===== config.mk =====
export PLATFORM = ihp-sg13g2
export DESIGN_NAME = gb_host_seq_flat
export DESIGN_NICKNAME = d
export VERILOG_FILES = /design/src/rtl/gb_host_seq_if.sv /design/src/rtl/gb_host_seq.sv /design/src/flat_wrapper.sv
export SDC_FILE = /design/constraint.sdc
export NUM_CORES = 1
export LEC_CHECK = 0
export ABC_AREA = 1
export BUFFER_PORTS_ARGS = -buffer_cell sg13g2_buf_1
export CAP_MARGIN = 25
export CORE_MARGIN = 25
export CORE_UTILIZATION = 45
export DETAILED_ROUTE_END_ITERATION = 10
export PLACE_DENSITY = 0.82
export REMOVE_ABC_BUFFERS = 1
export SLEW_MARGIN = 20
export SYNTH_ARGS = -nofsm -noshare
export SYNTH_HDL_FRONTEND = slang
export SYNTH_SLANG_ARGS = --single-unit

===== constraint.sdc =====
create_clock -name gb_clk -period 1.7 [get_ports gb_clk]
set_clock_uncertainty 0.1 [all_clocks]
set_input_delay 0.085 -clock gb_clk [delete_from_list [all_inputs] [get_ports gb_clk]]
set_output_delay 0.085 -clock gb_clk [all_outputs]
set_load 0.05 [all_outputs]

===== src/rtl/gb_host_seq_if.sv =====
// Host-sequencer bundle: request/response streams plus the ghostbus localbus pins.
// master = the sequencer; slave = host/bus environment around it.
interface gb_host_seq_if #(
    parameter int AW = 24,
    parameter int DW = 32
);
    logic          req_valid;
    logic          req_ready;
    logic          req_write;
    logic [AW-1:0] req_addr;
    logic [DW-1:0] req_wdata;
    logic          resp_valid;
    logic          resp_ready;
    logic [DW-1:0] resp_rdata;
    logic [AW-1:0] gb_addr;
    logic [DW-1:0] gb_wdata;
    logic          gb_wen;
    logic          gb_rstb;
    logic [DW-1:0] gb_rdata;

    modport master (
        input  req_valid, req_write, req_addr, req_wdata, resp_ready, gb_rdata,
        output req_ready, resp_valid, resp_rdata, gb_addr, gb_wdata, gb_wen, gb_rstb
    );

    modport slave (
        output req_valid, req_write, req_addr, req_wdata, resp_ready, gb_rdata,
        input  req_ready, resp_valid, resp_rdata, gb_addr, gb_wdata, gb_wen, gb_rstb
    );
endinterface


===== src/rtl/gb_host_seq.sv =====
// Turns a valid/ready request stream into one-cycle ghostbus strobes; writes take 2 cycles, reads return
// READ_DELAY+2 cycles after accept. One transaction in flight: req_ready low until IDLE, response held until resp_ready.
module gb_host_seq #(
    parameter int AW         = 24,
    parameter int DW         = 32,
    parameter int READ_DELAY = 3,
    parameter int CNTW       = 16
) (
    input  logic            gb_clk,
    input  logic            gb_rst_n,
    gb_host_seq_if.master   bus,
    output logic            busy,
    output logic [CNTW-1:0] wr_count,
    output logic [CNTW-1:0] rd_count
);
    localparam int WW = (READ_DELAY < 2) ? 1 : $clog2(READ_DELAY + 1);

    if (READ_DELAY < 1) begin : g_bad_read_delay
        $error("gb_host_seq: READ_DELAY must be >= 1");
    end

    typedef enum logic [2:0] {IDLE, WRITE, READ_STB, READ_WAIT, RESP} state_t;

    state_t          state_q, state_d;
    logic [WW-1:0]   wait_q, wait_d;
    logic [AW-1:0]   addr_q, addr_d;
    logic [DW-1:0]   wdata_q, wdata_d;
    logic [DW-1:0]   rdata_q, rdata_d;
    logic            wen_q, wen_d;
    logic            rstb_q, rstb_d;
    logic            rvld_q, rvld_d;
    logic [CNTW-1:0] wr_cnt_q, wr_cnt_d;
    logic [CNTW-1:0] rd_cnt_q, rd_cnt_d;

    always_ff @(posedge gb_clk or negedge gb_rst_n) begin
        if (!gb_rst_n) begin
            state_q  <= IDLE;
            wait_q   <= '0;
            addr_q   <= '0;
            wdata_q  <= '0;
            rdata_q  <= '0;
            wen_q    <= 1'b0;
            rstb_q   <= 1'b0;
            rvld_q   <= 1'b0;
            wr_cnt_q <= '0;
            rd_cnt_q <= '0;
        end else begin
            state_q  <= state_d;
            wait_q   <= wait_d;
            addr_q   <= addr_d;
            wdata_q  <= wdata_d;
            rdata_q  <= rdata_d;
            wen_q    <= wen_d;
            rstb_q   <= rstb_d;
            rvld_q   <= rvld_d;
            wr_cnt_q <= wr_cnt_d;
            rd_cnt_q <= rd_cnt_d;
        end
    end

    // Strobes and resp_valid are computed one state ahead so they leave flops directly.
    always_comb begin
        state_d  = state_q;
        wait_d   = wait_q;
        addr_d   = addr_q;
        wdata_d  = wdata_q;
        rdata_d  = rdata_q;
        wen_d    = 1'b0;
        rstb_d   = 1'b0;
        rvld_d   = rvld_q;
        wr_cnt_d = wr_cnt_q;
        rd_cnt_d = rd_cnt_q;
        case (state_q)
            IDLE: begin
                if (bus.req_valid) begin
                    addr_d = bus.req_addr;
                    if (bus.req_write) begin
                        wdata_d = bus.req_wdata;
                        wen_d   = 1'b1;
                        state_d = WRITE;
                    end else begin
                        rstb_d  = 1'b1;
                        state_d = READ_STB;
                    end
                end
            end
            WRITE: begin
                wr_cnt_d = wr_cnt_q + CNTW'(1);
                state_d  = IDLE;
            end
            READ_STB: begin
                wait_d  = WW'(READ_DELAY);
                state_d = READ_WAIT;
            end
            READ_WAIT: begin
                // wait_q reaches 1 in the cycle the slave presents gb_rdata.
                if (wait_q == WW'(1)) begin
                    rdata_d = bus.gb_rdata;
                    rvld_d  = 1'b1;
                    state_d = RESP;
                end else begin
                    wait_d = wait_q - WW'(1);
                end
            end
            RESP: begin
                if (bus.resp_ready) begin
                    rvld_d   = 1'b0;
                    rd_cnt_d = rd_cnt_q + CNTW'(1);
                    state_d  = IDLE;
                end
            end
            default: state_d = IDLE;
        endcase
    end

    assign bus.req_ready  = (state_q == IDLE);
    assign bus.resp_valid = rvld_q;
    assign bus.resp_rdata = rdata_q;
    assign bus.gb_addr    = addr_q;
    assign bus.gb_wdata   = wdata_q;
    assign bus.gb_wen     = wen_q;
    assign bus.gb_rstb    = rstb_q;
    assign busy           = (state_q != IDLE);
    assign wr_count       = wr_cnt_q;
    assign rd_count       = rd_cnt_q;
endmodule


===== src/flat_wrapper.sv =====
// flat-port wrapper written by rule: the top's interface ports become plain ports
module gb_host_seq_flat 
#(
    parameter int AW         = 24,
    parameter int DW         = 32,
    parameter int READ_DELAY = 3,
    parameter int CNTW       = 16
)
  (gb_clk, gb_rst_n, busy, wr_count, rd_count, bus_req_valid, bus_req_write, bus_req_addr, bus_req_wdata, bus_resp_ready, bus_gb_rdata, bus_req_ready, bus_resp_valid, bus_resp_rdata, bus_gb_addr, bus_gb_wdata, bus_gb_wen, bus_gb_rstb);
  gb_host_seq_if #(.AW(AW), .DW(DW)) bus_i ();
  input  logic gb_clk;
  input  logic gb_rst_n;
  output logic busy;
  output logic [CNTW-1:0] wr_count;
  output logic [CNTW-1:0] rd_count;
  input wire logic [$bits(bus_i.req_valid)-1:0] bus_req_valid;
  input wire logic [$bits(bus_i.req_write)-1:0] bus_req_write;
  input wire logic [$bits(bus_i.req_addr)-1:0] bus_req_addr;
  input wire logic [$bits(bus_i.req_wdata)-1:0] bus_req_wdata;
  input wire logic [$bits(bus_i.resp_ready)-1:0] bus_resp_ready;
  input wire logic [$bits(bus_i.gb_rdata)-1:0] bus_gb_rdata;
  output wire logic [$bits(bus_i.req_ready)-1:0] bus_req_ready;
  output wire logic [$bits(bus_i.resp_valid)-1:0] bus_resp_valid;
  output wire logic [$bits(bus_i.resp_rdata)-1:0] bus_resp_rdata;
  output wire logic [$bits(bus_i.gb_addr)-1:0] bus_gb_addr;
  output wire logic [$bits(bus_i.gb_wdata)-1:0] bus_gb_wdata;
  output wire logic [$bits(bus_i.gb_wen)-1:0] bus_gb_wen;
  output wire logic [$bits(bus_i.gb_rstb)-1:0] bus_gb_rstb;
  assign bus_i.req_valid = bus_req_valid;
  assign bus_i.req_write = bus_req_write;
  assign bus_i.req_addr = bus_req_addr;
  assign bus_i.req_wdata = bus_req_wdata;
  assign bus_i.resp_ready = bus_resp_ready;
  assign bus_i.gb_rdata = bus_gb_rdata;
  assign bus_req_ready = bus_i.req_ready;
  assign bus_resp_valid = bus_i.resp_valid;
  assign bus_resp_rdata = bus_i.resp_rdata;
  assign bus_gb_addr = bus_i.gb_addr;
  assign bus_gb_wdata = bus_i.gb_wdata;
  assign bus_gb_wen = bus_i.gb_wen;
  assign bus_gb_rstb = bus_i.gb_rstb;
  gb_host_seq #(.AW(AW), .DW(DW), .READ_DELAY(READ_DELAY), .CNTW(CNTW)) u_core (.gb_clk(gb_clk), .gb_rst_n(gb_rst_n), .bus(bus_i), .busy(busy), .wr_count(wr_count), .rd_count(rd_count));
endmodule

===== ihp-sg13g2_excerpts/config.mk =====
# From ihp-sg13g2/config.mk (excerpt)
# The design's config.mk overrides what is set with ?=.
export DONT_USE_CELLS += \
sg13g2_lgcp_1 \
sg13g2_sighold \
sg13g2_slgcp_1 \
sg13g2_dfrbp_2
export IO_PLACER_V ?= Metal2
export IO_PLACER_H ?= Metal3
export MIN_ROUTING_LAYER    ?= Metal2
export MAX_ROUTING_LAYER    ?= Metal5

===== ihp-sg13g2_excerpts/tech.lef =====
# From ihp-sg13g2/lef/sg13g2_tech.lef (excerpt)
LAYER Metal1
  TYPE ROUTING ;
  DIRECTION HORIZONTAL ;
  PITCH 0.42 ;
  WIDTH 0.16 ;
END Metal1
LAYER Metal2
  TYPE ROUTING ;
  DIRECTION VERTICAL ;
  PITCH 0.48 ;
  WIDTH 0.20 ;
END Metal2
LAYER Metal3
  TYPE ROUTING ;
  DIRECTION HORIZONTAL ;
  PITCH 0.42 ;
  WIDTH 0.20 ;
END Metal3
LAYER Metal4
  TYPE ROUTING ;
  DIRECTION VERTICAL ;
  PITCH 0.48 ;
  WIDTH 0.20 ;
END Metal4
LAYER Metal5
  TYPE ROUTING ;
  DIRECTION HORIZONTAL ;
  PITCH 0.42 ;
  WIDTH 0.20 ;
END Metal5
# From ihp-sg13g2/lef/sg13g2_stdcell.lef (excerpt)
SITE CoreSite
  CLASS CORE ;
  SIZE 0.48 BY 3.78 ;
END CoreSite

===== ihp-sg13g2_excerpts/setRC.tcl =====
# From ihp-sg13g2/setRC.tcl (excerpt)
# kohm/um and pF/um, for estimates until the routed wires are extracted.
set_layer_rc -layer Metal2 -resistance 2.53519E-03 -capacitance 1.69121E-04
set_layer_rc -layer Metal3 -resistance 1.54329E-03 -capacitance 1.82832E-04
set_layer_rc -layer Metal4 -resistance 6.31424E-04 -capacitance 1.66454E-04
set_layer_rc -layer Metal5 -resistance 6.84051E-04 -capacitance 8.57431E-05
set_wire_rc -signal -resistance 2.07259E-03 -capacitance 1.73072E-04
set_wire_rc -clock -resistance 2.48603E-03 -capacitance 1.44812E-04

===== ihp-sg13g2_excerpts/cells.lib =====
/* Excerpt of the cell library that the flow read, with its values unchanged. It holds, for a
   selection of cell families, the type with the most instances after synthesis (run 1). It also
   covers part of the worst setup path after synthesis (run 1). Delay tables are given for some arcs
   of that path. Further tables are examples, with their first few index points only. Other cells,
   attributes and tables are omitted. */
/* ihp-sg13g2/lib/sg13g2_stdcell_typ_1p20V_25C.lib */
library (sg13g2_stdcell_typ_1p20V_25C) {
  delay_model : table_lookup;
  capacitive_load_unit (1,pf);
  leakage_power_unit : "1pW";
  time_unit : "1ns";
  voltage_unit : "1V";
  nom_temperature : 25;
  nom_voltage : 1.2;
  operating_conditions (sg13g2_stdcell_typ_1p20V_25C) {
    process : 1;
    temperature : 25;
    voltage : 1.2;
  }
  power_lut_template (POWER_7x7ds1) {
    variable_1 : input_transition_time;
    variable_2 : total_output_net_capacitance;
  }
  lu_table_template (TIMING_DELAY_7x7ds1) {
    variable_1 : input_net_transition;
    variable_2 : total_output_net_capacitance;
  }
  power_lut_template (passive_POWER_7x1ds1) {
    variable_1 : input_transition_time;
  }
  cell (sg13g2_buf_2) {
    area : 9.072;
    pin (X) {
      direction : "output";
      function : "A";
      timing () {
        related_pin : "A";
        timing_sense : positive_unate;
        timing_type : combinational;
        cell_rise (TIMING_DELAY_7x7ds1) {
          index_1 ("0.0186, 0.0966, 0.174, 0.3294, 0.6408, 1.263, 2.5074");
          index_2 ("0.001, 0.0468, 0.078, 0.1296, 0.216, 0.36, 0.6");
          values ( \
            "0.0560683, 0.126202, 0.169967, 0.241918, 0.362315, 0.562233, 0.895548", \
            "0.0935084, 0.164723, 0.20844, 0.280341, 0.400506, 0.601202, 0.934418", \
            "0.117733, 0.190429, 0.234213, 0.306203, 0.42641, 0.626761, 0.960431", \
            "0.152792, 0.229717, 0.272788, 0.344359, 0.46425, 0.664215, 0.997503", \
            "0.200937, 0.287749, 0.330368, 0.401223, 0.520785, 0.719891, 1.05289", \
            "0.26609, 0.368462, 0.411913, 0.48229, 0.601108, 0.800279, 1.13212", \
            "0.354724, 0.48041, 0.528316, 0.600564, 0.719995, 0.917843, 1.24889" \
          );
        }
      }
    }
    pin (A) {
      direction : "input";
      capacitance : 0.00261926;
      rise_capacitance : 0.002663;
      fall_capacitance : 0.00257552;
    }
  }
  cell (sg13g2_dfrbpq_1) {
    area : 48.9888;
    cell_leakage_power : 510.516;
    pin (Q) {
      direction : "output";
      function : "IQ";
    }
    pin (CLK) {
      direction : "input";
      capacitance : 0.00276968;
      rise_capacitance : 0.00296935;
      fall_capacitance : 0.00253673;
      internal_power () {
        rise_power (passive_POWER_7x1ds1) {
          index_1 ("0.0186, 0.0966, 0.174");
          values ( \
            "0.0110468, 0.0106605, 0.0106869" \
          );
        }
      }
    }
    pin (D) {
      direction : "input";
      capacitance : 0.00141962;
      rise_capacitance : 0.00140953;
      fall_capacitance : 0.00142972;
    }
    pin (RESET_B) {
      direction : "input";
      capacitance : 0.00508666;
      rise_capacitance : 0.00509659;
      fall_capacitance : 0.00507838;
    }
    ff (IQ,IQN) {
      clear : "RESET_B'";
      clocked_on : "CLK";
      next_state : "D";
    }
  }
  cell (sg13g2_inv_1) {
    area : 5.4432;
    cell_leakage_power : 63.0032;
    pin (Y) {
      direction : "output";
      function : "!(A)";
    }
    pin (A) {
      direction : "input";
      capacitance : 0.00286745;
      rise_capacitance : 0.0029192;
      fall_capacitance : 0.00281571;
    }
  }
  cell (sg13g2_mux2_1) {
    area : 18.144;
    cell_leakage_power : 246.339;
    pin (X) {
      direction : "output";
      function : "(!S*A0)+(S*A1)";
      internal_power () {
        related_pin : "S";
        rise_power (POWER_7x7ds1) {
          index_1 ("0.0186, 0.0966");
          index_2 ("0.001, 0.0234, 0.039");
          values ( \
            "0.00907677, 0.00945737, 0.00948487", \
            "0.00898543, 0.00934673, 0.00940513" \
          );
        }
      }
    }
    pin (A0) {
      direction : "input";
      capacitance : 0.00278055;
      rise_capacitance : 0.00282301;
      fall_capacitance : 0.00273808;
    }
    pin (A1) {
      direction : "input";
      capacitance : 0.00288461;
      rise_capacitance : 0.0029269;
      fall_capacitance : 0.00284232;
    }
    pin (S) {
      direction : "input";
      capacitance : 0.00505031;
      rise_capacitance : 0.00509659;
      fall_capacitance : 0.00500403;
    }
  }
  cell (sg13g2_nor2_1) {
    area : 7.2576;
    cell_leakage_power : 82.9235;
    pin (Y) {
      direction : "output";
      function : "!(A+B)";
    }
    pin (A) {
      direction : "input";
      capacitance : 0.00304068;
      rise_capacitance : 0.00301218;
      fall_capacitance : 0.00306918;
    }
    pin (B) {
      direction : "input";
      capacitance : 0.00291906;
      rise_capacitance : 0.00299277;
      fall_capacitance : 0.00284534;
    }
  }
  cell (sg13g2_nor2_2) {
    area : 10.8864;
    pin (Y) {
      direction : "output";
      function : "!(A+B)";
      timing () {
        related_pin : "B";
        timing_sense : negative_unate;
        timing_type : combinational;
        cell_rise (TIMING_DELAY_7x7ds1) {
          index_1 ("0.0186, 0.0966, 0.174, 0.3294, 0.6408, 1.263, 2.5074");
          index_2 ("0.001, 0.0234, 0.039, 0.0648, 0.108, 0.18, 0.3");
          values ( \
            "0.0310609, 0.0993172, 0.144975, 0.219761, 0.344584, 0.552478, 0.899323", \
            "0.0515849, 0.133242, 0.179925, 0.255235, 0.380412, 0.588677, 0.935714", \
            "0.062146, 0.161613, 0.212425, 0.289809, 0.415365, 0.623506, 0.970105", \
            "0.0767924, 0.204997, 0.266687, 0.354271, 0.486423, 0.696637, 1.04305", \
            "0.0960221, 0.26652, 0.346924, 0.456857, 0.612191, 0.839146, 1.19266", \
            "0.121341, 0.34647, 0.454533, 0.599503, 0.797765, 1.07213, 1.46405", \
            "0.153764, 0.45101, 0.594452, 0.790402, 1.05603, 1.41106, 1.90204" \
          );
        }
      }
    }
    pin (A) {
      direction : "input";
      capacitance : 0.00580332;
      rise_capacitance : 0.0057576;
      fall_capacitance : 0.00584904;
    }
    pin (B) {
      direction : "input";
      capacitance : 0.00560432;
      rise_capacitance : 0.00575112;
      fall_capacitance : 0.00545751;
    }
  }
  cell (sg13g2_xnor2_1) {
    area : 14.5152;
    cell_leakage_power : 194.767;
    pin (Y) {
      direction : "output";
      function : "!(A^B)";
    }
    pin (A) {
      direction : "input";
      capacitance : 0.00562179;
      rise_capacitance : 0.00565498;
      fall_capacitance : 0.0055886;
    }
    pin (B) {
      direction : "input";
      capacitance : 0.00508831;
      rise_capacitance : 0.00510961;
      fall_capacitance : 0.00506701;
    }
  }
}

### Yosys cells after proc, flatten, opt, wreduce, memory -nomap -nowiden

Cells that the tools add are included.

* add/sub/neg operators: 3
* equal/unequal tests: 9
* multiplexer cells: 16
* reduce and logical (&&, ||, !) cells: 11

Operators with widths (number)
* 16-bit by 1-bit adder with 16-bit output, second input constant: 2
* 3-bit one-hot mux with 4 select lines: 1
* 3-bit two-way mux: 3
* 3-bit AND reduction: 3
* 1-bit two-way mux: 8
* 2-bit AND reduction: 4
* 3-bit by 2-bit == test with 1-bit output, second input constant: 2
* 2-bit != test, second input constant: 3
* 2-bit two-way mux: 2
* 2-bit one-hot mux with 2 select lines: 1
* 2-bit nonzero test: 2
* 3-bit by 1-bit == test with 1-bit output, second input constant: 1
* 3-bit == test, second input constant: 1
* 3-bit logical NOT: 1
* 3-bit nonzero test: 1
* 2-bit by 1-bit == test with 1-bit output, second input constant: 1
* 2-bit by 1-bit != test with 1-bit output, second input constant: 1
* 1-bit one-hot mux with 2 select lines: 1
* 2-bit by 1-bit subtractor with 2-bit output, second input constant: 1

* bits in registers: 128
* bits of input ports: 93
* output and inout port bits: 125
* logic and storage cells: 49

### Logic depth before layout (Yosys ltp)

Gate-level depths: netlist (run 1).

* word-level depth: 3
* gate-level depth with buffers: 10
* mapped depth without buffers: 9

### Worst setup path before layout (run 1)

Ideal clock, no wire load.

* kind: reg2reg
* start point: register u_core.state_q[2]
* end point: register u_core.wdata_q[0] (netlist: u_core.bus.gb_wdata[0])
* setup time: 0.123 ns
* data arrival time: 1.827 ns
* data required time: 1.477 ns
* path slack: -0.351 ns
* stages on the path, launching flop included: 10
* path buffers: 1
* clock period less this slack: 2.051 ns
* cell sequence: dfrbpq_1 nor2_1 inv_1 nor2_1 inv_1 nor2_2 inv_1 nor2_2 buf_2 mux2_1

* cells in the longest elaborated chain, start to end: 2

RTL lines
* from (decl): line gb_host_seq.sv:24 `state_t state_q, state_d;`
* from (signal assigned): line gb_host_seq.sv:48 `state_q <= state_d;`
* 3-bit logical NOT
* net bus_req_ready: line flat_wrapper.sv:22 `output wire logic [$bits(bus_i.req_ready)-1:0] bus_req_ready;`
* 3-bit AND reduction (no source line)
* to (signal assigned): line gb_host_seq.sv:51 `wdata_q <= wdata_d;`
* to (decl): line gb_host_seq.sv:27 `logic [DW-1:0] wdata_q, wdata_d;`

The timed path passes the listed nets, and every way through them passes these cells.
A chain may end at the register's enable or synchronous reset.

### Final worst setup path (run 1)

* start point: register u_core.wr_cnt_q[0] (netlist: u_core.wr_count[0])
* end point: register u_core.wr_cnt_q[14] (netlist: u_core.wr_count[14])

* cells in the longest elaborated chain, start to end: 1

RTL lines
* from (decl): line gb_host_seq.sv:32 `logic [CNTW-1:0] wr_cnt_q, wr_cnt_d;`
* from (signal assigned): line gb_host_seq.sv:56 `wr_cnt_q <= wr_cnt_d;`
* 16-bit by 1-bit adder with 16-bit output: line gb_host_seq.sv:88 `wr_cnt_d = wr_cnt_q + CNTW'(1);`

Every way passes these cells.

### Use of the excerpt's cells after synthesis (run 1)

Cells by type
* dfrbpq_1: number 128, area of all instances 6270.6 sq um
* mux2_1: number 88, area of all instances 1596.7 sq um
* inv_1: number 29, area of all instances 157.9 sq um
* xnor2_1: number 16, area of all instances 232.2 sq um
* nor2_1: number 14, area of all instances 101.6 sq um
* buf_2: number 4, area of all instances 36.3 sq um
* nor2_2: number 2, area of all instances 21.8 sq um
* types not in the excerpt (16): number 76, area of all instances 729.4 sq um
* total: number 357, area of all instances 9146.4 sq um

### Cell delays on the worst setup path before layout (run 1)

Ideal clock, no wire load.

* kind: reg2reg
* launch clock arrival: 0.0000 ns

Arc by arc
* dfrbpq_1: timing arc CLK -> Q, edges rise -> fall, slew at the input 0.0000 ns, load capacitance 0.0175 pF, arc delay 0.1857 ns
* nor2_1: timing arc B -> Y, edges fall -> rise, slew at the input 0.0618 ns, load capacitance 0.0095 pF, arc delay 0.1011 ns
* inv_1: timing arc A -> Y, edges rise -> fall, slew at the input 0.1020 ns, load capacitance 0.0060 pF, arc delay 0.0582 ns
* nor2_1: timing arc B -> Y, edges fall -> rise, slew at the input 0.0402 ns, load capacitance 0.0558 pF, arc delay 0.3647 ns
* inv_1: timing arc A -> Y, edges rise -> fall, slew at the input 0.4678 ns, load capacitance 0.0555 pF, arc delay 0.3588 ns
* nor2_2: timing arc B -> Y, edges fall -> rise, slew at the input 0.2659 ns, load capacitance 0.0279 pF, arc delay 0.2038 ns
* inv_1: timing arc A -> Y, edges rise -> fall, slew at the input 0.1736 ns, load capacitance 0.0083 pF, arc delay 0.0834 ns
* nor2_2: timing arc B -> Y, edges fall -> rise, slew at the input 0.0596 ns, load capacitance 0.0233 pF, arc delay 0.1168 ns
* buf_2: timing arc A -> X, edges rise -> rise, slew at the input 0.1162 ns, load capacitance 0.0510 pF, arc delay 0.1771 ns
* mux2_1: timing arc S -> X, edges rise -> fall, slew at the input 0.1131 ns, load capacitance 0.0014 pF, arc delay 0.1778 ns

* data arrival time: 1.8273 ns
* data required time: 1.4766 ns
* path slack: -0.3507 ns

==> run summary, run 1 <==
The pin count of the biggest net entering global routing is 17, and the residual antenna-violating net count after detailed routing is 0. After routing the design area is 14100 um^2. Sequential cells burn 43.7% of the power. The total of buffers placed on input and output ports is 217, and the areal power density over the cells is 980 nW/um^2. For the final-stage net count, the log shows 852.

After floorplanning, the core was divided into 37 placement rows. The height of the chip is 193 um, and the horizontal die dimension is 193 um. The tools report the nature of the critical path endpoint as a register.

The overall via count from detail_route is 4259, and the area growth from synthesis to final layout is 54.6%. For this block, the initial DRC count from the detailed router was 286. Sorting the synthesized cells by area gives the leading types as dfrbpq_1 69%, mux2_1 17%, xnor2_1 2.5%. In the final layout, the share of cells above drive strength 1 is 9.11%. In the synthesized netlist, the number of instances is 357. The critical path in this run is classified as register to register.

The number of search-and-repair iterations in the first detailed-routing pass was 4; the accumulated negative setup slack was 0 ns. The most instantiated flip-flop cell in the synthesis netlist was dfrbpq_1. The path class of the tightest hold or removal check is primary input to asynchronous set/reset pin. Cell internal power was estimated by the tool at 9620 uW. At the worst endpoint, the required time is 1.84 ns.

The net switching fraction of the power is 30.6%. The clock net in this run drives a total of 128 sinks. In this run the count of I/O pins placed on the die edge is 218.

In this run the deepest clock path goes through 3 buffers. Summed over all nets, the switching power comes to 4240 uW. The total count of hold-check failures in the final report is 0, and the number of clock buffers inserted by TritonCTS is 49. Summed over all cells, the static leakage comes to 0.509 uW. Dominant cell type by area after synthesis: dfrbpq_1. The first global-routing pass estimated 35.5 mm of wire. The clock tree synthesis step divided the H-tree into 5 levels.

Die area: 37100 um^2. For the clock latency of the later-clocked register in the worst-skew pair, the log shows 0.36 ns. CTS clock-pin slew for the worst setup and hold paths: 0.02 ns.

Among all cell types in the netlist, the one instantiated most often is dfrbpq_1. The data arrival time of the worst path is 1.75 ns, and the post-synthesis area per instance is 25.6 um^2. Depth of the most critical reg-to-reg path: 10. The tools report the startpoint of the worst register-to-register path as u_core.wr_count[0]$_DFFE_PN0P_. Prior to clock tree synthesis, the placed netlist has a worst setup slack of -0.0489 ns.

After global routing the overflow that remains totals 0. After detailed placement, the design holds a cell count of 608. The setup-violating endpoint count in the final report came out at 0.

The worst slew margin relative to its limit is 89.5%, and the post-route clock period utilization is 94.9%. The worst setup path is launched from a register. The routed design has 24.9 mm of wire. Combinational logic burns 28.3% of the power. For this configuration, the core starts out at a cell density of 46.0%.

The detailed-placement wirelength estimate came out at 17.4 mm. After detailed routing, the number of vias per cell comes to 5.63. The synthesis warning total was 1; the Metal2 routed wirelength after detailed routing was 14.9 mm. For the max-slew violation total from the final report, the log shows 0. In this run the cell area measured after placement is 11000 um^2.

After synthesis, the netlist uses 23 different library cells. Counting flops and latches in the post-synthesis netlist gives 128. The number of antenna repair diodes came out at 0. The run gives 27.9% as the portion of total power attributed to the clock network. For the initial antenna violation count, the log shows 0. The run finished, with violations left. For the number of maximum-capacitance violations, the log shows 0. The logs give 0 for the number of tap cells added at floorplan and 620 MHz for the peak clock frequency supported by timing.

In the post-route analysis, the smallest setup slack over all paths is 0.0861 ns. For the pin with the worst max-slew slack, the measured transition is 0.264 ns. For the peak supply drop, the log shows 9.73 mV. In this run the standard cell core region covers 19900 um^2. The top cell type by area accounts for 68.6% of the synthesized area.

The area of the mapped netlist was 9150 um^2; the minimum clock period was 1.61 ns. The final reports fail on max-fanout violations. Endpoint of the most critical register-to-register path: u_core.wr_count[14]$_DFFE_PN0P_.

Wire segments on Metal3 add up to 9.53 mm in the final route. The routed length on Metal4 came out at 418 um. In this run the clock root is driven by a buf_8.

TritonCTS built the clock tree. The critical-path maximum fanout was 5. The number of global-route vias before repair is 4392, and the DRC violation count after routing is 0.

The count of cells in the finished layout, fillers not included, comes to 757. The tools report the number of max-fanout violations in the final report as 1. The commonest cells after synthesis are 128 x dfrbpq_1, 88 x mux2_1, 29 x inv_1. The logs give 0.09 ns for the slack of the worst reg-to-reg path and 68.6% for the fraction of the yosys area taken by sequential cells. The tools report the total global routing track utilization as 8.81%. The average routed wire per standard cell was 32.9 um; the global placer's final weighted congestion was 0.577.
==> critical path, cell delays in order, from the launching register on <==
cell and delay, ns:
dfrbpq_1 0.21, nand2_1 0.09, nor3_1 0.11, nand4_1 0.18, nor3_2 0.20, nand3_1 0.12, buf_4 0.10, nor3_2 0.15
nand2_1 0.12, nor2_1 0.07, a21oi_1 0.04
==> power by group through the flow <==
stage	clock network (uW)	registers [uW]	logic, uW
2_1_floorplan	0	7750	952
3_3_place_gp	0	6000	3710
3_5_place_dp	0	6060	3770
4_1_cts	3910	6040	3920
5_1_grt	4060	6140	4120
6_report	3870	6060	3930
==> cells in the final DEF, fill, tap and decap left out, drive strengths merged, types with 8 or more instances in the layout <==
master         n
buf          317
nand3         10
dfrbpq       128
nand2         13
inv           31
xnor2         16
nor3           9
dlygate4sd3   92
o21ai          9
mux2          88
a21oi          8
nor2          16
==> per-stage QoR <==
step | hold slack, ns | total power, uW | util [%]
after CTS | 0.0931 | 13900 | 70.7
after global placement | 0.146 | 9720 | 55.5
after global routing | 0.128 | 14300 | 71.2
after floorplan | 0.0409 | 8710 | -
after detailed placement | 0.160 | 9830 | 55.5
final | 0.0979 | 13900 | 71.2
==> cell families (layout without fill, tap and decap cells) <==
logic type                after synthesis  in the layout  share of synthesized area (%)
AOI/OAI and AO/OA                      19             19                           1.94
xor gates and xnor gates               22             22                           3.49
buffers and inverters                  40            440                           2.72
DFF                                   128            128                           68.6
muxes                                  88             88                           17.5
and+or+nand+nor                        60             60                           5.83
==> flip-flops by register name, summed over array words and instances, names as in the netlist <==
register               flops
u_core.bus.gb_wdata       32
u_core.bus.gb_wen          1
u_core.rd_count           16
u_core.bus.gb_addr        24
u_core.wr_count           16
u_core.bus.gb_rstb         1
u_core.bus.resp_rdata     32
u_core.state_q             3
u_core.bus.resp_valid      1
u_core.wait_q              2
==> cell type report <==
cell class              count  area, um^2
inverters                  31         176
flip-flops and latches    128        6270
repair buffers            360        3550
multi-input cells         189        2650
fillers                   763        5730
clock buffers              49        1500
==> routing by layer <==
layer	up-vias	share of wire (%)	global-route usage, %
Metal4	0	1.7	0.0730
Metal5	-	0	0
Metal1	2125	-	-
Metal2	2047	60	24.7
Metal3	87	38	12.0
==> what timing repair did <==
| action | CTS | global route |
|---|---|---|
| hold buffers | 92 | 0 |
| setup buffers | 0 | 8 |
| hold endpoints to repair | 95 | 0 |
| setup endpoints to repair | 1 | 17 |
| pin swaps | 0 | 5 |
| resized for setup | 2 | 2 |
==> how the worst max path moves through the flow <==
stage | slack [ns] | to | startpoint
finish | 0.09 | u_core.wr_count[14]$_DFFE_PN0P_ | u_core.wr_count[0]$_DFFE_PN0P_
global route | -0.02 | u_core.wr_count[14]$_DFFE_PN0P_ | u_core.wr_count[0]$_DFFE_PN0P_
detailed placement | -0.05 | u_core.rd_count[12]$_DFFE_PN0P_ | u_core.rd_count[1]$_DFFE_PN0P_
CTS | 0.01 | u_core.wr_count[14]$_DFFE_PN0P_ | u_core.wr_count[0]$_DFFE_PN0P_
global placement | 0.13 | u_core.rd_count[12]$_DFFE_PN0P_ | u_core.rd_count[1]$_DFFE_PN0P_
floorplan | -1.06 | u_core.bus.gb_wdata[0]$_DFFE_PN0P_ | u_core.state_q[2]$_DFFE_PN0P_
No activity file was read; power rests on OpenSTA's default activity.
==> inputs of run 2 (changes only) <==
- CORE_MARGIN: 25 -> 30
- CTS_CLUSTER_DIAMETER: default -> 100
==> run 2 against run 1 <==
  * The flow still finishes with violations (max-fanout violations)
  * Hold slack better by 0.059 ns
  * Power is 0.56% higher
  * Sequential share of layout area stayed put
  * Flip-flop and latch count stayed put
  * Via count is 0.49% higher
  * Routed wire length is 5.9% higher
==> run summary, run 2 (synthesis results as in run 1) <==
The flow ran to the end, but the final reports show violations. The final reports fail on max-fanout violations. The setup path with the least slack is of type register to register. The Metal3 track demand over resource came out at 11.4% (-0.63 points). The post-route clock period utilization was 94.7% (-0.23 points). The residual antenna-violating net count after detailed routing is 0 (unchanged).

The peak supply drop came out at 12.3 mV (+27%). The overall via count from detail_route is 4280 (+0.49%), and the cell area after placement is 11000 um^2 (-0.15%). The run gives 41000 um^2 (+11%) as the die area. The critical-path maximum fanout is 5 (unchanged). The via count normalized by instance count was 5.65 (+0.49%); the highest cell delay on the worst timing path was 0.21 ns (about the same). The endpoint identified for the worst register-to-register timing path is u_core.wr_count[15]$_DFFE_PN0P_.

The height of the chip is 203 um (+5.2%). Metal2 is the most crowded layer. The total of buffers placed on input and output ports was 217 (unchanged); the pin count of the biggest net entering global routing was 17 (unchanged).

The detailed-placement wirelength estimate is 18.8 mm (+8.0%). The total global routing track utilization is 8.42% (-0.39 points). The tools report the cell area after layout as 14100 um^2 (unchanged). The number of stages on the worst setup path is 9 (-1), and the starting density of the core is 46.0% (unchanged). The actual slew at the worst max-slew pin came out at 0.294 ns (+0.0302 ns). The minimum clock period works out to 1.61 ns (-0.00392 ns). The run gives 26.4 mm (+5.9%) as the routed wire length. The data arrival time of the worst path is 1.75 ns (about the same). The tools report the count of standard-cell rows as 37 (unchanged). The logs give 49 (unchanged) for the number of clock buffers inserted by TritonCTS and 1.84 ns (about the same) for the critical path data required time.

The leakage power was 0.509 uW (about the same); the worst slew margin relative to its limit was 88.3% (-1.2 points). The number of max-fanout violations in the final report is 1 (unchanged), and the average routed wire per standard cell is 34.8 um (+5.9%). The global route total overflow was 0 (unchanged); the number of search-and-repair iterations in the first detailed-routing pass was 5 (+1). The source of the critical timing path is u_core.wr_count[0]$_DFFE_PN0P_. The max-slew violation total from the final report is 0 (unchanged). The initial antenna violation count is 0 (unchanged). The worst register-to-register path begins at u_core.wr_count[0]$_DFFE_PN0P_. The number of antenna repair diodes was 0 (unchanged).

The run gives 0.09 ns (about the same) as the slack of the worst reg-to-reg path. The worst hold path belongs to the class primary input to asynchronous set/reset pin. The peak clock frequency supported by timing is 621 MHz (+0.24%), and the count of H-tree levels built during CTS is 5 (unchanged).

The area growth from synthesis to final layout was 54.6% (unchanged). The number of tap cells added at floorplan was 0 (unchanged); the Metal4 layer usage reported by global route was 0.317% (+0.24 points). The tree is rooted in a buf_8.

The placeable core region is 19900 um^2 (unchanged). Kind of cell with the highest combined delay on the critical path: simple AND/OR/NAND/NOR gates. The logs give 0.37 ns (about the same) for the clock latency of the later-clocked register in the worst-skew pair and 0 ns (unchanged) for the accumulated negative setup slack. The tools report the first-pass GRT wire length as 37.9 mm (+6.7%). Following the worst setup path forward leads to its endpoint at u_core.wr_count[15]$_DFFE_PN0P_. The depth of the most critical reg-to-reg path is 9 (-1), and the horizontal die dimension is 203 um (+5.2%). The top-level I/O count was 218 (unchanged). The startpoint type of the worst setup path was a register. The logs give 128 (unchanged) for the count of clock tree sinks and 4445 (+1.2%) for the number of global-route vias before repair. Leaving out fill and tap cells, the most frequent cells in the layout are 254 x buf_1, 128 x dfrbpq_1, 94 x dlygate4sd3_1. The tools report the clock tree buffer depth as 3 (unchanged). Number of DRC markers in iteration 0: 314 (+9.8%).

Total power of the final layout: 13900 uW (+0.56%). The global placer's final weighted congestion came out at 0.595 (+3.1%). TritonCTS built the clock tree. For the DRC violation count after routing, the log shows 0 (unchanged). The Metal2 usage is 23.4% (-1.3 points), and the setup-violating endpoint count in the final report is 0 (unchanged). Worst path buffer plus inverter count: 1 (unchanged). The largest individual stage delay along the critical path comes from the cell dfrbpq_1. The tools report the total count of hold-check failures in the final report as 0 (unchanged). The share of final-layout standard cells stronger than drive strength 1 is 9.51% (+0.40 points). The final-stage net count is 852 (unchanged).

The CTS clock-pin slew for the worst setup and hold paths works out to 0.03 ns (about the same). Traced cell by cell, the critical path runs through nand2_1, nor3_1, nand4_1, buf_4, nor3_2, nand3_1, nor3_2, nand3_1, xnor2_1. The areal power density over the cells works out to 986 nW/um^2 (+0.56%). The run gives 0.157 ns (+0.0587 ns) as the smallest hold slack. The run gives 0 (unchanged) as the number of maximum-capacitance violations. The most frequent standard cell in the layout excluding fill and tap cells was buf_1. The nature of the critical path endpoint is a register.
## run 2: cell types whose count changed in the layout (fill, tap and decap cells not counted)
cell	change
buf_8	-2
buf_4	+1
buf_1	-5
buf_2	+4
dlygate4sd3_1	+2
## run 2: metrics by stage
stage / instances / util (%) / worst slack (ns)
3_3_place_gp: 609 / 55.5 / 0.163
5_1_grt: 757 / 71.2 / -0.00462
3_5_place_dp: 609 / 55.5 / -0.0289
4_1_cts: 753 / 70.8 / 0.0577
2_1_floorplan: 348 / - / -1.06
6_report: 757 / 71.2 / 0.0900
## run 2: per-layer routing
metal	routed length [um]	vias up
Metal5	0	-
Metal4	642	0
Metal3	9910	102
Metal2	15800	2047
Metal1	-	2131
## run 2: report_power, final
group / total (uW) / switching [uW] / internal, uW
combinational: 4000 / 2760 / 1230
sequential: 6060 / 430 / 5630
clock: 3880 / 1100 / 2780
total: 13900 / 4290 / 9650
## run 2: cell type report
type                       count  area (um^2)
clock buffer                  49         1500
fill                         759         5730
inverter                      31          176
multi-input combinational    189         2650
sequential                   128         6270
timing repair buffer         360         3550
## run 2: timing repair
action	CTS	global route
endpoints found under the setup margin	1	21
setup buffers	1	4
resized for setup	1	4
gates cloned	0	0
pin swaps	1	2
hold endpoints to repair	94	0
hold buffers	94	0
## run 2: worst min path at each step
stage	start	end	slack (ns)	cells after the start
after floorplan	bus_req_write	u_core.bus.gb_rstb$_DFF_PN0_	0.04	1
after global placement	bus_req_write	u_core.bus.gb_rstb$_DFF_PN0_	0.15	2
after detailed placement	bus_req_write	u_core.bus.gb_rstb$_DFF_PN0_	0.16	2
after CTS	bus_req_wdata[0]	u_core.bus.gb_wdata[0]$_DFFE_PN0P_	0.15	3
after global routing	bus_req_wdata[12]	u_core.bus.gb_wdata[12]$_DFFE_PN0P_	0.14	3
final	gb_rst_n	u_core.rd_count[14]$_DFFE_PN0P_	0.16	2
## run 2: worst register-to-register path, delay by kind of cell, from the launching register on
family,cells,stage delay [ns]
xor gates and xnor gates,1,0.11
and+or+nand+nor,7,0.96
buffers and inverters,1,0.12
DFF,1,0.21
==> inputs of run 3 (changes only) <==
- CORE_UTILIZATION: 45 -> 49
- PLACE_DENSITY: 0.82 -> 0.88
==> run 3 against run 2 <==
  * Via count down 5.0%
  * Routed wire length down 4.8%
  * Register-to-register slack worse by 0.06 ns
  * Highest routed layer unchanged
  * Non-clock buffer count down 2
  * Largest cell class unchanged
  * Cell area down 4.8%
  * Cell count down 0.26%
  * Flip-flop and latch count unchanged
  * Critical path depth unchanged
  * Worst setup slack worse by 0.057 ns
  * First-iteration DRC count down 39%
  * The run still ends with max-fanout violations unresolved
==> run summary, run 3 (synthesis results as in run 1) <==
The run finished, with violations left. The checks that failed: max-fanout violations. The tools report the count of standard-cell rows as 36 (-2.7%). The starting density of the core was 49.3% (+3.3 points); the clock tree buffer depth was 3 (unchanged).

The logs give 72.6% (+1.4 points) for the final cell utilization of the core and 0 (unchanged) for the initial antenna violation count. The tools report the setup-violating endpoint count in the final report as 0 (unchanged). The Metal3 track demand over resource was 11.9% (+0.51 points); the pin count of the biggest net entering global routing was 17 (unchanged).

The data arrival time of the worst path was 1.85 ns (+0.10 ns); the CTS clock-pin slew for the worst setup and hold paths was 0.04 ns (about the same). The number of global-route vias before repair is 4466 (+0.47%). The Metal2 routed wirelength after detailed routing was 14.7 mm (-6.9%); the areal power density over the cells was 905 nW/um^2 (-8.1%).

TritonCTS built the clock tree. The average routed wire per standard cell is 33.2 um (-4.6%). The run gives 15.0 mV (+21%) as the peak supply drop.

The tools report the total power of the final layout as 12200 uW (-13%). The global route total overflow is 0 (unchanged), and the top-level I/O count is 218 (unchanged). The leakage power is 0.443 uW (-13%), and the global placer's final weighted congestion is 0.588 (-1.2%). Metal2 usage: 23.3% (-0.13 points).

The highest cell delay on the worst timing path was 0.23 ns (+0.02 ns). The count of clock tree sinks was 128 (unchanged); the worst slew margin relative to its limit was 89.2% (+0.97 points). The max-slew violation total from the final report was 0 (unchanged). The clock root buffer was buf_4. The actual slew at the worst max-slew pin was 0.270 ns (-0.0242 ns); the total count of hold-check failures in the final report was 0 (unchanged). The horizontal die dimension is 197 um (-2.9%). The signal on the critical path passes through inv_2, nand4_1, nor2b_2, nand3_1, nand3b_1, nor2_2, nand3_1, nor2_1, xnor2_1. The minimum clock period was 1.67 ns (+0.0572 ns). The run gives 8.55% (+0.13 points) as the total global routing track utilization. Portion of total power attributed to the clock network: 18.2% (-9.6 points). The path class of the tightest hold or removal check is primary input to asynchronous set/reset pin. Placeable core region: 18600 um^2 (-6.6%). The number of clock buffers inserted by TritonCTS is 49 (unchanged). Number of maximum-capacitance violations: 0 (unchanged).

The logs give 0.42 ns (+0.05 ns) for the clock latency of the later-clocked register in the worst-skew pair and 717 (-5.5%) for the number of filler cells placed in the layout. The footprint of the multi-input gates was 2640 um^2 (-0.14%); the cell-internal power was 8220 uW (-15%). The area growth from synthesis to final layout is 47.2%, and the part of the power in registers is 49.6% (+6.1 points).

The critical path is of the register to register type. For the overall via count from detail_route, the log shows 4067 (-5.0%). The top cell types in the final layout, fill and taps aside, are 256 x buf_1, 128 x dfrbpq_1, 92 x dlygate4sd3_1.

The detailed-placement wirelength estimate was 18.1 mm (-3.7%). The worst setup path is launched from a register. The number of DRC markers in iteration 0 was 193 (-39%); the routed wire length was 25.1 mm (-4.8%). For the final-stage net count, the log shows 850 (-0.23%).

The worst path setup slack after routing is 0.0328 ns (-0.0572 ns), and the Metal3 layer wire length in the routed design is 9.65 mm (-2.6%). The most repeated library cell on the critical path is nand3_1. Leaving out fill and tap cells, the most frequent cell in the layout is buf_1. Setup repair after global routing could not meet its margin everywhere.

The height of the chip is 197 um (-2.9%), and the count of H-tree levels built during CTS is 5 (unchanged). The critical path data required time was 1.88 ns (+0.04 ns); the number of antenna repair diodes was 0 (unchanged). The accumulated negative setup slack came out at 0 ns (unchanged). The sequential cell area in the final layout was 6270 um^2 (unchanged). The tools report the residual antenna-violating net count after detailed routing as 0 (unchanged). On the critical path, the stage with the largest delay is an instance of dfrbpq_1. The via count normalized by instance count came out at 5.39 (-4.7%). The worst setup slack after placement is -0.110 ns (-0.0808 ns), and the die area is 38700 um^2 (-5.8%). First-pass GRT wire length: 36.1 mm (-4.8%). The routed length on Metal4 was 724 um (+13%). The number of max-fanout violations in the final report came out at 1 (unchanged). The reported net switching power was 3960 uW (-7.6%); the Metal4 layer usage reported by global route was 0.364% (+0.046 points). The peak clock frequency supported by timing was 600 MHz (-3.4%); the DRC violation count after routing was 0 (unchanged). The logs give 4 (-1) for the number of search-and-repair iterations in the first detailed-routing pass and 0 (unchanged) for the number of tap cells added at floorplan.

The net switching fraction of the power was 32.5% (+1.7 points). The total of buffers placed on input and output ports is 217 (unchanged), and the post-route clock period utilization is 98.1% (+3.4 points). STA classifies the critical path endpoint as a register.

Metal2 is the most crowded layer. The critical-path maximum fanout is 5 (unchanged), and the share of final-layout standard cells stronger than drive strength 1 is 9.14% (-0.37 points). The run gives 32.2% (+3.5 points) as the combinational power share.
-- run 3: cell types whose count changed in the layout (fill, tap and decap cells not counted) --
cell,change
buf_1,+2
buf_8,-16
dlygate4sd3_1,-2
nand2_2,-1
buf_4,+31
buf_2,-1
buf_16,-16
nand2_1,+1
-- run 3: critical path: cells and delay by family (launching register included) --
| kind | cells | cell delay (ns) |
|---|---|---|
| xor+xnor | 1 | 0.10 |
| buf+inv | 1 | 0.06 |
| flops | 1 | 0.23 |
| simple gates | 7 | 1.06 |
-- run 3: repair_timing --
action / CTS / global route
setup buffers: 0 / 7
gates resized for setup: 3 / 2
pin swaps: 0 / 5
endpoints found under the setup margin: 11 / 23
hold buffers: 92 / 0
endpoints found under the hold margin: 97 / 0
-- run 3: through the flow --
| stage | cell area (um^2) | std cells | hold slack (ns) |
|---|---|---|---|
| 2_1_floorplan | 9070 | 348 | 0.0409 |
| 3_3_place_gp | 11000 | 607 | 0.141 |
| 3_5_place_dp | 11000 | 607 | 0.143 |
| 4_1_cts | 13400 | 748 | 0.0914 |
| 5_1_grt | 13500 | 755 | 0.0955 |
| 6_report | 13500 | 755 | 0.0839 |
-- run 3: final cells by class --
| type | instances | share of cell area (%) |
|---|---|---|
| Sequential cell | 128 | 46.6 |
| Timing Repair Buffer | 358 | 26.1 |
| Clock buffer | 49 | 6.36 |
| Multi-Input combinational cell | 189 | 19.6 |
| Inverter | 31 | 1.31 |
-- run 3: worst paths after layout --
path / to / slack, ns / from / cells after the start
setup / recovery: u_core.rd_count[12]$_DFFE_PN0P_ / 0.03 / u_core.state_q[1]$_DFFE_PN0P_ / 9
hold / removal: u_core.wr_count[2]$_DFFE_PN0P_ / 0.08 / gb_rst_n / 2
setup reg to reg: u_core.rd_count[12]$_DFFE_PN0P_ / 0.03 / u_core.state_q[1]$_DFFE_PN0P_ / 9
hold reg to reg: u_core.wr_count[15]$_DFFE_PN0P_ / 0.19 / u_core.wr_count[15]$_DFFE_PN0P_ / 1
max in group asynchronous: u_core.bus.gb_addr[15]$_DFFE_PN0P_ / 1.00 / gb_rst_n / 4
min in group gb_clk: u_core.bus.gb_wdata[20]$_DFFE_PN0P_ / 0.12 / bus_req_wdata[20] / 3
-- run 3: power by group through the flow --
| stage | Clock [uW] | Sequential [uW] | Combinational [uW] |
|---|---|---|---|
| after floorplan | 0 | 7750 | 952 |
| after global placement | 0 | 6010 | 3720 |
| after detailed placement | 0 | 6070 | 3790 |
| after CTS | 2240 | 6030 | 3930 |
| after global routing | 2400 | 6130 | 4140 |
| final | 2220 | 6050 | 3920 |
-- run 3: routing by layer --
metal	share of wire, %	vias to the layer above
Metal3	38	90
Metal5	0	-
Metal4	2.9	0
Metal1	-	2116
Metal2	59	1861
